`src/rtl/reg_read_port.sv`:
```
// Read-side controller for the register bank's shared read bus: takes an address
// request, drives one register's output enable, samples the settled bus, returns it.
module reg_read_port #(
    parameter int NUM_REGS = 4,
    parameter int ADDR_W   = 2,
    parameter int DATA_W   = 8
) (
    input  logic                clk,
    input  logic                reset,
    input  logic                req_valid,
    output logic                req_ready,
    input  logic [ADDR_W-1:0]   req_addr,
    output logic [NUM_REGS-1:0] reg_oe,
    input  logic [DATA_W-1:0]   bus_in,
    output logic                rsp_valid,
    input  logic                rsp_ready,
    output logic [DATA_W-1:0]   rsp_data,
    output logic [ADDR_W-1:0]   rsp_addr,
    output logic                rsp_err,
    output logic [7:0]          rd_count
);

    typedef enum logic [1:0] {
        S_IDLE,
        S_DRIVE,
        S_CAPTURE,
        S_RESP
    } state_t;

    localparam logic [ADDR_W:0] NUM_REGS_W = (ADDR_W + 1)'(NUM_REGS);

    state_t              state_q, state_d;
    logic [ADDR_W-1:0]   addr_q, addr_d;
    logic [DATA_W-1:0]   data_q, data_d;
    logic [ADDR_W-1:0]   rsp_addr_q, rsp_addr_d;
    logic                err_q, err_d;
    logic [7:0]          count_q, count_d;
    logic                armed_q;
    logic                req_in_range;
    logic                oe_active;

    // armed_q keeps req_ready low until the first clock edge after reset release.
    always_ff @(posedge clk or negedge reset) begin
        if (!reset) begin
            state_q    <= S_IDLE;
            addr_q     <= '0;
            data_q     <= '0;
            rsp_addr_q <= '0;
            err_q      <= 1'b0;
            count_q    <= '0;
            armed_q    <= 1'b0;
        end else begin
            state_q    <= state_d;
            addr_q     <= addr_d;
            data_q     <= data_d;
            rsp_addr_q <= rsp_addr_d;
            err_q      <= err_d;
            count_q    <= count_d;
            armed_q    <= 1'b1;
        end
    end

    assign req_in_range = ({1'b0, req_addr} < NUM_REGS_W);

    always_comb begin
        state_d    = state_q;
        addr_d     = addr_q;
        data_d     = data_q;
        rsp_addr_d = rsp_addr_q;
        err_d      = err_q;
        count_d    = count_q;
        req_ready  = 1'b0;
        unique case (state_q)
            S_IDLE: begin
                req_ready = armed_q;
                if (req_valid && armed_q) begin
                    addr_d = req_addr;
                    if (req_in_range) begin
                        state_d = S_DRIVE;
                    end else begin
                        // Out-of-range requests never touch the bus.
                        data_d     = '0;
                        rsp_addr_d = req_addr;
                        err_d      = 1'b1;
                        state_d    = S_RESP;
                    end
                end
            end
            S_DRIVE: begin
                state_d = S_CAPTURE;
            end
            S_CAPTURE: begin
                data_d     = bus_in;
                rsp_addr_d = addr_q;
                err_d      = 1'b0;
                state_d    = S_RESP;
            end
            S_RESP: begin
                if (rsp_ready) begin
                    count_d = count_q + 8'd1;
                    state_d = S_IDLE;
                end
            end
            default: begin
                state_d = S_IDLE;
            end
        endcase
    end

    assign oe_active = (state_q == S_DRIVE) || (state_q == S_CAPTURE);

    // addr_q is known in range whenever oe_active, so at most one enable decodes true.
    generate
        for (genvar gi = 0; gi < NUM_REGS; gi++) begin : g_oe
            assign reg_oe[gi] = oe_active && (addr_q == ADDR_W'(gi));
        end
    endgenerate

    assign rsp_valid = (state_q == S_RESP);
    assign rsp_data  = data_q;
    assign rsp_addr  = rsp_addr_q;
    assign rsp_err   = err_q;
    assign rd_count  = count_q;

endmodule

```
`config.mk`:
```
export PLATFORM = ihp-sg13g2
export DESIGN_NAME = reg_read_port
export DESIGN_NICKNAME = d
export VERILOG_FILES = /design/src/rtl/reg_read_port.sv
export SDC_FILE = /design/constraint.sdc
export NUM_CORES = 1
export LEC_CHECK = 0
export BUFFER_PORTS_ARGS = -buffer_cell sg13g2_buf_1
export CAP_MARGIN = 20
export CORE_AREA = 18 18 81 84
export DETAILED_ROUTE_END_ITERATION = 7
export DIE_AREA = 0 0 99 102
export PLACE_DENSITY_LB_ADDON = 0.25
export REMOVE_ABC_BUFFERS = 1
export SYNTH_ARGS = -nofsm -noshare
export SYNTH_HDL_FRONTEND = slang
export SYNTH_SLANG_ARGS = --single-unit
```
`constraint.sdc`:
```
create_clock -name clk -period 1.01 [get_ports clk]
set_clock_uncertainty 0.1 [all_clocks]
set_input_delay 0 -clock clk [delete_from_list [all_inputs] [get_ports clk]]
set_output_delay 0 -clock clk [all_outputs]
set_load 0.02 [all_outputs]
```
==> flow_metrics.tcl, run 1 <==
set metrics [dict create \
    outcome "finished, final reports clean" \
    grt_start_max_net_pins 9 \
    final_max_slew_viol_count 0 \
    final_nets 160 \
    routed_via_density 4.93 \
    route.antenna.remaining_nets 0 \
    post_synth_most_frequent_cells "23 x dfrbpq_1, 12 x mux2_1, 6 x xnor2_1, 4 x nand2_1" \
    final_number_of_hold_violating_endpoints 0 \
    clock_insertion_delay_at_the_later_pin_of_the_skew_report_ns 0.20 \
    synth_cell_type_count 21 \
    synth-compound-area-share_pct 1.55 \
    grt_first_pass_wirelength_um 5020 \
    grt.overflow.total 0 \
    drive_above_1_share_pct 11.0 \
    number_of_search_and_repair_iterations_in_the_first_detailed_routing_pass 4 \
    floorplan.die_area_mm2 0.0101 \
    clock-root-buffer "buf_2" \
    count_of_final_setup_violators 0 \
    arrival_ns 0.98 \
    relative_slew_margins_pct 93.8 \
    dr_total_vias 715 \
    area_growth_pct 37.6 \
    grt_antenna_before_repair 0 \
    diodes 0 \
    synth_mux_area_share_pct 12.4 \
    final_cell_count_no_fill 145 \
    static-leakage-power_uw 0.112 \
    register_area_share_after_synthesis_pct 64.3 \
    initial_core_utilization_pct 43.7 \
    synthSimpleGateAreaFrac_pct 12.2 \
    place.gp.congestion 0.471 \
    timing.setup.critical_path_class "in2reg" \
    period_share_pct 99.1 \
    warnings_synthesis 1 \
    crit_fanout 5 \
    worst_tran_pin_value_ns 0.156 \
    tot_pwr_uw 3400 \
    hold_class "reg2reg" \
    grt_setup_unrepaired "yes" \
    largest_family_of_logic_cells_by_synthesized_area "multiplexers" \
    synth_xor_area_share_pct 7.45 \
    synth_top_area_share_pct 64.3 \
    fin_setup_tns_ns 0 \
    crit_path_end_kind "register" \
    endpoint_required_time_on_the_critical_path_ns 0.99 \
    post-route-min-period_ns 1.00 \
    clock.fmax_ghz 0.999 \
    floorplan.io_pins 39 \
    fanout_violations 0 \
    yosys.area.top_type "dfrbpq_1" \
    utilization_of_the_core_after_routing_pct 60.1 \
    placementRows 17 \
    htree_levels 2 \
    clk_path_buf_depth 2 \
    drc_errors 0 \
    drt-initial-drc-count 24 \
    detailedPlacementHpwl_um 2460 \
    cts.sink_count 23 \
    synth.most_common_cell "dfrbpq_1" \
    cts.reportedPaths.clkPinSlew_ns 0.06 \
    syn_area_mm2 0.00175 \
    post_drt_wl_per_cell_um 22.4 \
    die_h_um 102 \
    tritoncts "done" \
    num_tap_cells 0 \
    drv.max_cap_violation_count 0 \
    place_inst 120 \
    post_synthesis_instance_total 75 \
    post_synth_main_area_contributors "dfrbpq_1 64%, mux2_1 12%, xnor2_1 5.0%, xor2_1 2.5%, nand4_1 1.9%" \
    avg_inst_size_synth_um2 23.4 \
    number_of_global_route_vias_before_repair 796 \
    fp.dieW_um 99 \
    globalRouteTotalUtil_pct 4.72 \
    cts-buffers-inserted 5 \
    filler_cell_count 226 \
    io_buffers 37 \
    synth_seq_cells 23 \
    ratio_of_total_power_to_cell_area_mw_per_mm2 1410 \
    placeableCoreArea_mm2 0.00401 \
    critPathLaunchType "input pin" \
    worst_ir_drop_vdd_uv 7950 \
    route.final.wire_length_um 3250 \
    synth_top_flop_cell "dfrbpq_1" \
]
==> path summary, 6_finish.rpt <==
check | from | slack [ns] | cells after the start | to
hold reg to reg | rd_count[7] | 0.19 | 1 | rd_count[7]
max in group asynchronous | reset | 0.27 | 3 | rd_count[4]
hold / removal | rd_count[7] | 0.19 | 1 | rd_count[7]
setup / recovery | rsp_ready | 0.009 | 6 | rd_count[6]
min in group asynchronous | reset | 0.33 | 2 | addr_q[1]
setup reg to reg | state_q[1] | 0.009 | 5 | rd_count[6]
==> per-layer routing <==
layer	global-route usage, %	wire length (um)
Metal5	0	0
Metal4	0	10
Metal3	7.21	1340
Metal2	12.2	1900
==> logic make-up after synthesis <==
group / Yosys count
AO/OA/AOI/OAI: 3
XOR/XNOR: 9
buffers and inverters: 3
flip-flops: 23
multiplexers: 12
other: 2
AND/OR/NAND/NOR: 23
==> where the power goes <==
part | internal, uW | switching, uW
clock | 102 | 181
combinational | 603 | 600
sequential | 1750 | 158
total | 2460 | 939
==> cell usage in the layout, fill, tap and decap left out <==
| cell | n |
|---|---|
| and2_1 | 3 |
| dlygate4sd3_1 | 13 |
| tiehi | 1 |
| nand2b_1 | 1 |
| buf_1 | 46 |
| buf_2 | 11 |
| dfrbpq_2 | 2 |
| inv_1 | 2 |
| and3_1 | 2 |
| nand3_1 | 1 |
| o21ai_1 | 1 |
| nand2_1 | 4 |
| mux2_1 | 12 |
| tielo | 1 |
| buf_4 | 1 |
| nor2b_1 | 2 |
| nand4_1 | 3 |
| and4_2 | 1 |
| a21oi_1 | 2 |
| xnor2_1 | 6 |
| nor2b_2 | 1 |
| xor2_1 | 3 |
| nor3_1 | 2 |
| nor2_1 | 3 |
| dfrbpq_1 | 21 |
==> metrics by stage <==
step / cell area [um^2] / setup slack [ns] / hold slack (ns)
finish: 2410 / 0.00947 / 0.189
global route: 2410 / -0.0692 / 0.221
CTS: 2370 / 0.00213 / 0.195
detailed placement: 2080 / 0.0114 / 0.0896
global placement: 2080 / 0.0471 / 0.0879
floorplan: 1740 / -0.0677 / -0.0251
==> registers in the layout (all words and copies together), names as in the netlist <==
name / count
rd_count: 8
rsp_data: 8
addr_q: 2
rsp_addr: 2
state_q: 2
armed_q: 1
==> worst max-delay path, stage by stage <==
cell and delay, ns:
dlygate4sd3_1 0.34, buf_1 0.12, nand4_1 0.17, buf_1 0.10, nor3_1 0.12, xor2_1 0.12
==> layout make-up <==
type / count / area [um^2] / share of cell area (%)
Timing Repair Buffer: 66 / 615 / 25.5
Sequential cell: 23 / 1130 / 46.9
Tie cell: 2 / 14.5 / 0.602
Multi-Input combinational cell: 47 / 595 / 24.7
Clock inverter: 1 / 5.44 / 0.226
Inverter: 1 / 5.44 / 0.226
Clock buffer: 5 / 45.4 / 1.88
==> repair_timing <==
item,4_1_cts,5_1_grt
hold buffers,13,0
pin swaps,1,1
endpoints found under the setup margin,7,13
gates resized for setup,6,3
setup buffers,1,5
endpoints found under the hold margin,16,0
(Power assumes the default switching activity.)
==> inputs of run 2 (changes only) <==
Settings changed: GPL_TIMING_DRIVEN from default to 0.
==> run 2 against run 1 <==
Combinational power hardly changed. Flip-flop and latch count stayed put. Global-route usage is 0.13 points higher. Hold slack got worse by 0.16 ns. Critical endpoint is now reg_oe[0]. Non-clock buffer count down 3. Maximum frequency grew 1.3%. Cell count fell by 2.1%. Worst setup slack better by 0.012 ns. Highest routed layer unchanged. Largest power group unchanged. Critical path type is now reg2out.
==> flow_metrics.tcl, run 2 (synthesis gave the netlist of run 1 again) <==
set metrics [dict create \
    r2r_setup_slack_ns 0.05 \
    period_share_pct 97.8 \
    final_cell_count_no_fill 142 \
    dr_total_vias 732 \
    worst_tran_pin_value_ns 0.219 \
    endpoint_required_time_on_the_critical_path_ns 0.91 \
    worstReg2RegEnd "rsp_data[4]" \
    final_number_of_hold_violating_endpoints 0 \
    grt_setup_unrepaired "yes" \
    ratio_of_total_power_to_cell_area_mw_per_mm2 1420 \
    clock_insertion_delay_at_the_later_pin_of_the_skew_report_ns 0.19 \
    cts-buffers-inserted 5 \
    worst_ir_drop_vdd_uv 8070 \
    drt-initial-drc-count 21 \
    die_h_um 102 \
    utilization_of_the_core_after_routing_pct 59.7 \
    grt_antenna_before_repair 0 \
    placeableCoreArea_mm2 0.00401 \
    hold-path-cell-count 4 \
    timing.final.ws_setup_ns 0.0218 \
    drc_errors 0 \
    clock-root-buffer "buf_2" \
    area_growth_pct 36.5 \
    filler_cell_count 206 \
    drv.max_cap_violation_count 0 \
    route.antenna.remaining_nets 0 \
    timing.setup.critical_path_class "reg2out" \
    place_inst 115 \
    cellInternalPower_uw 2440 \
    grt.overflow.total 0 \
    power.switching_uw 952 \
    io_buffers 37 \
    crit_path_end_kind "output port" \
    tritoncts "done" \
    static-leakage-power_uw 0.116 \
    cpLargestDelayFamily "simple AND/OR/NAND/NOR gates" \
    r2r_start "state_q[0]" \
    min_from "rsp_ready" \
    cts.sink_count 23 \
    final_nets 157 \
    layout_commonest_cell "buf_1" \
    hold_path_end "rd_count[4]" \
    detailedPlacementHpwl_um 2480 \
    diodes 0 \
    critPathLaunchType "register" \
    path_cells "xor2_1 > nor2b_2 > nor2b_2 > buf_2" \
    floorplan.die_area_mm2 0.0101 \
    power.switching_fraction_pct 28.0 \
    cts.reportedPaths.clkPinSlew_ns 0.06 \
    critical_path.n_buffers_inverters 1 \
    relative_slew_margins_pct 91.3 \
    grt_first_pass_wirelength_um 5260 \
    place.gp.congestion 0.470 \
    post-route-min-period_ns 0.988 \
    placementRows 17 \
    tot_pwr_uw 3400 \
    power.share.sequential_pct 57.2 \
    worst-r2r-cell-count 4 \
    number_of_global_route_vias_before_repair 808 \
    fp.dieW_um 99 \
    clkPwrFrac_pct 8.3 \
    route.final.wire_length_um 3300 \
    timing.critical_path.slowest_cell_delay_ns 0.22 \
    number_of_search_and_repair_iterations_in_the_first_detailed_routing_pass 3 \
    clock.fmax_ghz 1.01 \
    drive_above_1_share_pct 12.7 \
    final_max_slew_viol_count 0 \
    htree_levels 2 \
    routed_via_density 5.15 \
    clk_path_buf_depth 2 \
    outcome "finished, final reports clean" \
    crit_fanout 4 \
    globalRouteTotalUtil_pct 4.85 \
    post_drt_wl_per_cell_um 23.3 \
    initial_core_utilization_pct 43.7 \
    floorplan.io_pins 39 \
    fanout_violations 0 \
    arrival_ns 0.89 \
    place_ws_ns -0.179 \
    grt_start_max_net_pins 9 \
    crit_slowest_cell "dfrbpq_2" \
    layout_common_cells "43 x buf_1, 21 x dfrbpq_1, 13 x dlygate4sd3_1, 12 x mux2_1, 12 x buf_2" \
    count_of_final_setup_violators 0 \
    power_frac_comb_pct 34.5 \
    num_tap_cells 0 \
    hold_class "in2reg" \
    critical-path-top-cell-by-count "nor2b_2" \
]
[run 2: worst min-delay path, cell delays in order]
cell and delay, ns:
buf_1 0.07, and4_1 0.12, nand4_1 0.05, xnor2_1 0.05
[run 2: cell type report]
class | count | area, um^2 | share of cell area, %
sequential | 23 | 1130 | 47.2
clock buffer | 5 | 45.4 | 1.90
inverter | 1 | 5.44 | 0.227
clock inverter | 1 | 5.44 | 0.227
tie | 2 | 14.5 | 0.607
multi-input combinational | 47 | 604 | 25.2
timing repair buffer | 63 | 588 | 24.6
[run 2: metal layers]
layer	vias up	GRT usage [%]	routed length, um
Metal1	404	-	-
Metal2	326	12.4	1900
Metal3	2	7.51	1400
Metal4	0	0	2
Metal5	-	0	0
[run 2: stage by stage]
| stage | TNS, ns | hold WS [ns] | area, um^2 |
|---|---|---|---|
| 5_1_grt | -0.235 | 0.0387 | 2390 |
| 3_5_place_dp | -1.38 | 0.0935 | 2040 |
| 4_1_cts | 0 | 0.0287 | 2350 |
| 3_3_place_gp | -2.48 | 0.0876 | 2000 |
| 2_1_floorplan | -0.677 | -0.0251 | 1740 |
| 6_report | 0 | 0.0283 | 2390 |
[run 2: worst max path at each step]
stage                from  cells past startpoint           to
6_report       state_q[1]                      4    reg_oe[0]
5_1_grt        state_q[1]                      4    reg_oe[0]
4_1_cts        state_q[0]                      4    reg_oe[0]
3_5_place_dp   state_q[1]                      3  rsp_data[4]
3_3_place_gp   state_q[1]                      2  rsp_data[6]
2_1_floorplan  state_q[1]                      2  rsp_addr[0]
[run 2: power by group through the flow]
stage | Combinational, uW | Sequential (uW) | Clock [uW]
after global routing | 1290 | 1980 | 321
final | 1170 | 1940 | 282
after floorplan | 520 | 2110 | 0
after global placement | 1000 | 1950 | 0
after CTS | 1140 | 1940 | 287
after detailed placement | 1020 | 1970 | 0
[run 2: what timing repair did]
item	in CTS	in global routing
setup buffers	4	4
cloned	0	0
hold buffers	13	0
resized for setup	6	6
pin swaps	1	3
endpoints found under the setup margin	14	11
endpoints found under the hold margin	13	0
==> inputs of run 3 (changes only) <==
Settings changed: PLACE_DENSITY from default to 0.75, PLACE_DENSITY_LB_ADDON 0.25 to default.
==> run 3 against run 2 <==
The run now ends with setup timing unresolved. Worst setup slack worse by 0.059 ns. Via count up 3.4%. Sequential power hardly changed. Final area increased by 2.9%. Sequential share of layout area decreased by 1.2 points. Largest power group unchanged. Highest routed layer unchanged.
==> flow_metrics.tcl, run 3 (synthesis gave the netlist of run 1 again) <==
set metrics [dict create \
    final_max_slew_viol_count 0 \
    final_number_of_hold_violating_endpoints 0 \
    fanout_violations 0 \
    layout_commonest_cell "buf_1" \
    timing.final.ws_setup_ns -0.0375 \
    globalRouteTotalUtil_pct 5.11 \
    violations_in_the_final_reports "setup timing" \
    count_of_final_setup_violators 8 \
    place.gp.congestion 0.553 \
    cts.sink_count 23 \
    r2r_setup_slack_ns -0.04 \
    clock_insertion_delay_at_the_later_pin_of_the_skew_report_ns 0.20 \
    hold_class "in2async" \
    utilization_of_the_core_after_routing_pct 61.4 \
    crit_path_end_kind "register" \
    groute.layer.metal4.usage_pct 0 \
    cts.reportedPaths.clkPinSlew_ns 0.07 \
    drc_errors 0 \
    num_tap_cells 0 \
    dr_total_vias 757 \
    die_h_um 102 \
    worst_ir_drop_vdd_uv 11800 \
    filler_cell_count 219 \
    post_drt_wl_per_cell_um 25.1 \
    arrival_ns 1.04 \
    placementRows 17 \
    route.antenna.remaining_nets 0 \
    layout_common_cells "42 x buf_1, 20 x dfrbpq_1, 16 x buf_2, 12 x mux2_1, 12 x dlygate4sd3_1" \
    grt_first_pass_wirelength_um 5440 \
    fp.dieW_um 99 \
    final_cell_count_no_fill 146 \
    grt_start_max_net_pins 9 \
    grtUsagemetal3_pct 7.43 \
    final_nets 161 \
    floorplan.io_pins 39 \
    post-route-min-period_ns 1.05 \
    grt_busiest_layer "Metal2" \
    io_buffers 37 \
    crit_fanout 4 \
    number_of_search_and_repair_iterations_in_the_first_detailed_routing_pass 4 \
    clock-root-buffer "buf_2" \
    initial_core_utilization_pct 43.7 \
    endpoint_required_time_on_the_critical_path_ns 1.00 \
    tritoncts "done" \
    design_area_mm2 0.00246 \
    clock.fmax_ghz 0.955 \
    grt_util_metal2_pct 13.6 \
    drv.max_cap_violation_count 0 \
    grt_setup_unrepaired "yes" \
    static-leakage-power_uw 0.111 \
    timing.setup.critical_path_class "reg2reg" \
    grt.overflow.total 0 \
    drt-initial-drc-count 39 \
    period_share_pct 104 \
    placeableCoreArea_mm2 0.00401 \
    detailedPlacementHpwl_um 2530 \
    worstReg2RegEnd "addr_q[1]" \
    drive_above_1_share_pct 18.5 \
    worst_tran_pin_value_ns 0.231 \
    routed_via_density 5.18 \
    number_of_global_route_vias_before_repair 796 \
    relative_slew_margins_pct 90.8 \
    area_growth_pct 40.5 \
    htree_levels 2 \
    clk_path_buf_depth 2 \
    place_ws_ns -0.188 \
    grt_antenna_before_repair 0 \
    cts-buffers-inserted 5 \
    r2r_start "state_q[0]" \
    postPlaceCellArea_mm2 0.00204 \
    diodes 0 \
    worst-r2r-cell-count 6 \
    route.final.wire_length_um 3660 \
    critPathLaunchType "register" \
    outcome "finished, violations left" \
    place_inst 115 \
    multi_input_area_um2 611 \
    floorplan.die_area_mm2 0.0101 \
    ratio_of_total_power_to_cell_area_mw_per_mm2 1460 \
    layout.area.seq_mm2 0.00113 \
]
run 3: stage by stage:
step	power, uW	setup TNS, ns	hold slack, ns
floorplan	2630	-0.677	-0.0251
finish	3590	-0.166	0.0240
detailed placement	3010	-1.47	0.0895
global route	3780	-0.988	0.0170
global placement	2960	-2.30	0.0881
CTS	3410	0	-0.104
run 3: area by class of cell:
cell class / count / share of cell area (%)
multi-input combinational: 47 / 24.8
tie: 2 / 0.590
sequential: 23 / 46.0
timing repair buffer: 67 / 26.3
clock inverter: 1 / 0.221
clock buffer: 5 / 1.84
inverter: 1 / 0.221
run 3: where the power goes:
| group | internal, uW | switching, uW |
|---|---|---|
| registers | 1760 | 206 |
| clock network | 102 | 184 |
| logic | 698 | 638 |
| total | 2560 | 1030 |
run 3: what timing repair did:
item / in CTS / in global routing
pin swaps: 1 / 9
setup buffers: 4 / 10
gates resized for setup: 9 / 14
endpoints found under the hold margin: 14 / 3
hold buffers: 11 / 1
endpoints found under the setup margin: 14 / 11
run 3: per-layer routing:
metal / part of all wire, % / routed length [um] / vias up
Metal1: - / - / 412
Metal2: 58 / 2120 / 332
Metal4: 2.0 / 73 / 0
Metal3: 40 / 1470 / 13
Metal5: 0 / 0 / -
run 3: critical path: stages, from the launching register on:
cell and delay, ns:
dfrbpq_2 0.22, buf_1 0.08, buf_2 0.08, buf_2 0.08, nor2_2 0.06, and3_1 0.15, mux2_1 0.17
run 3: how the worst max path moves through the flow:
stage               startpoint     endpoint  cells after the start
global placement    state_q[1]  rsp_data[2]                      2
floorplan           state_q[1]  rsp_addr[0]                      2
CTS                 state_q[0]    reg_oe[1]                      5
detailed placement  state_q[1]  rsp_data[6]                      3
global route        state_q[1]    reg_oe[0]                      4
finish              state_q[0]    addr_q[1]                      6
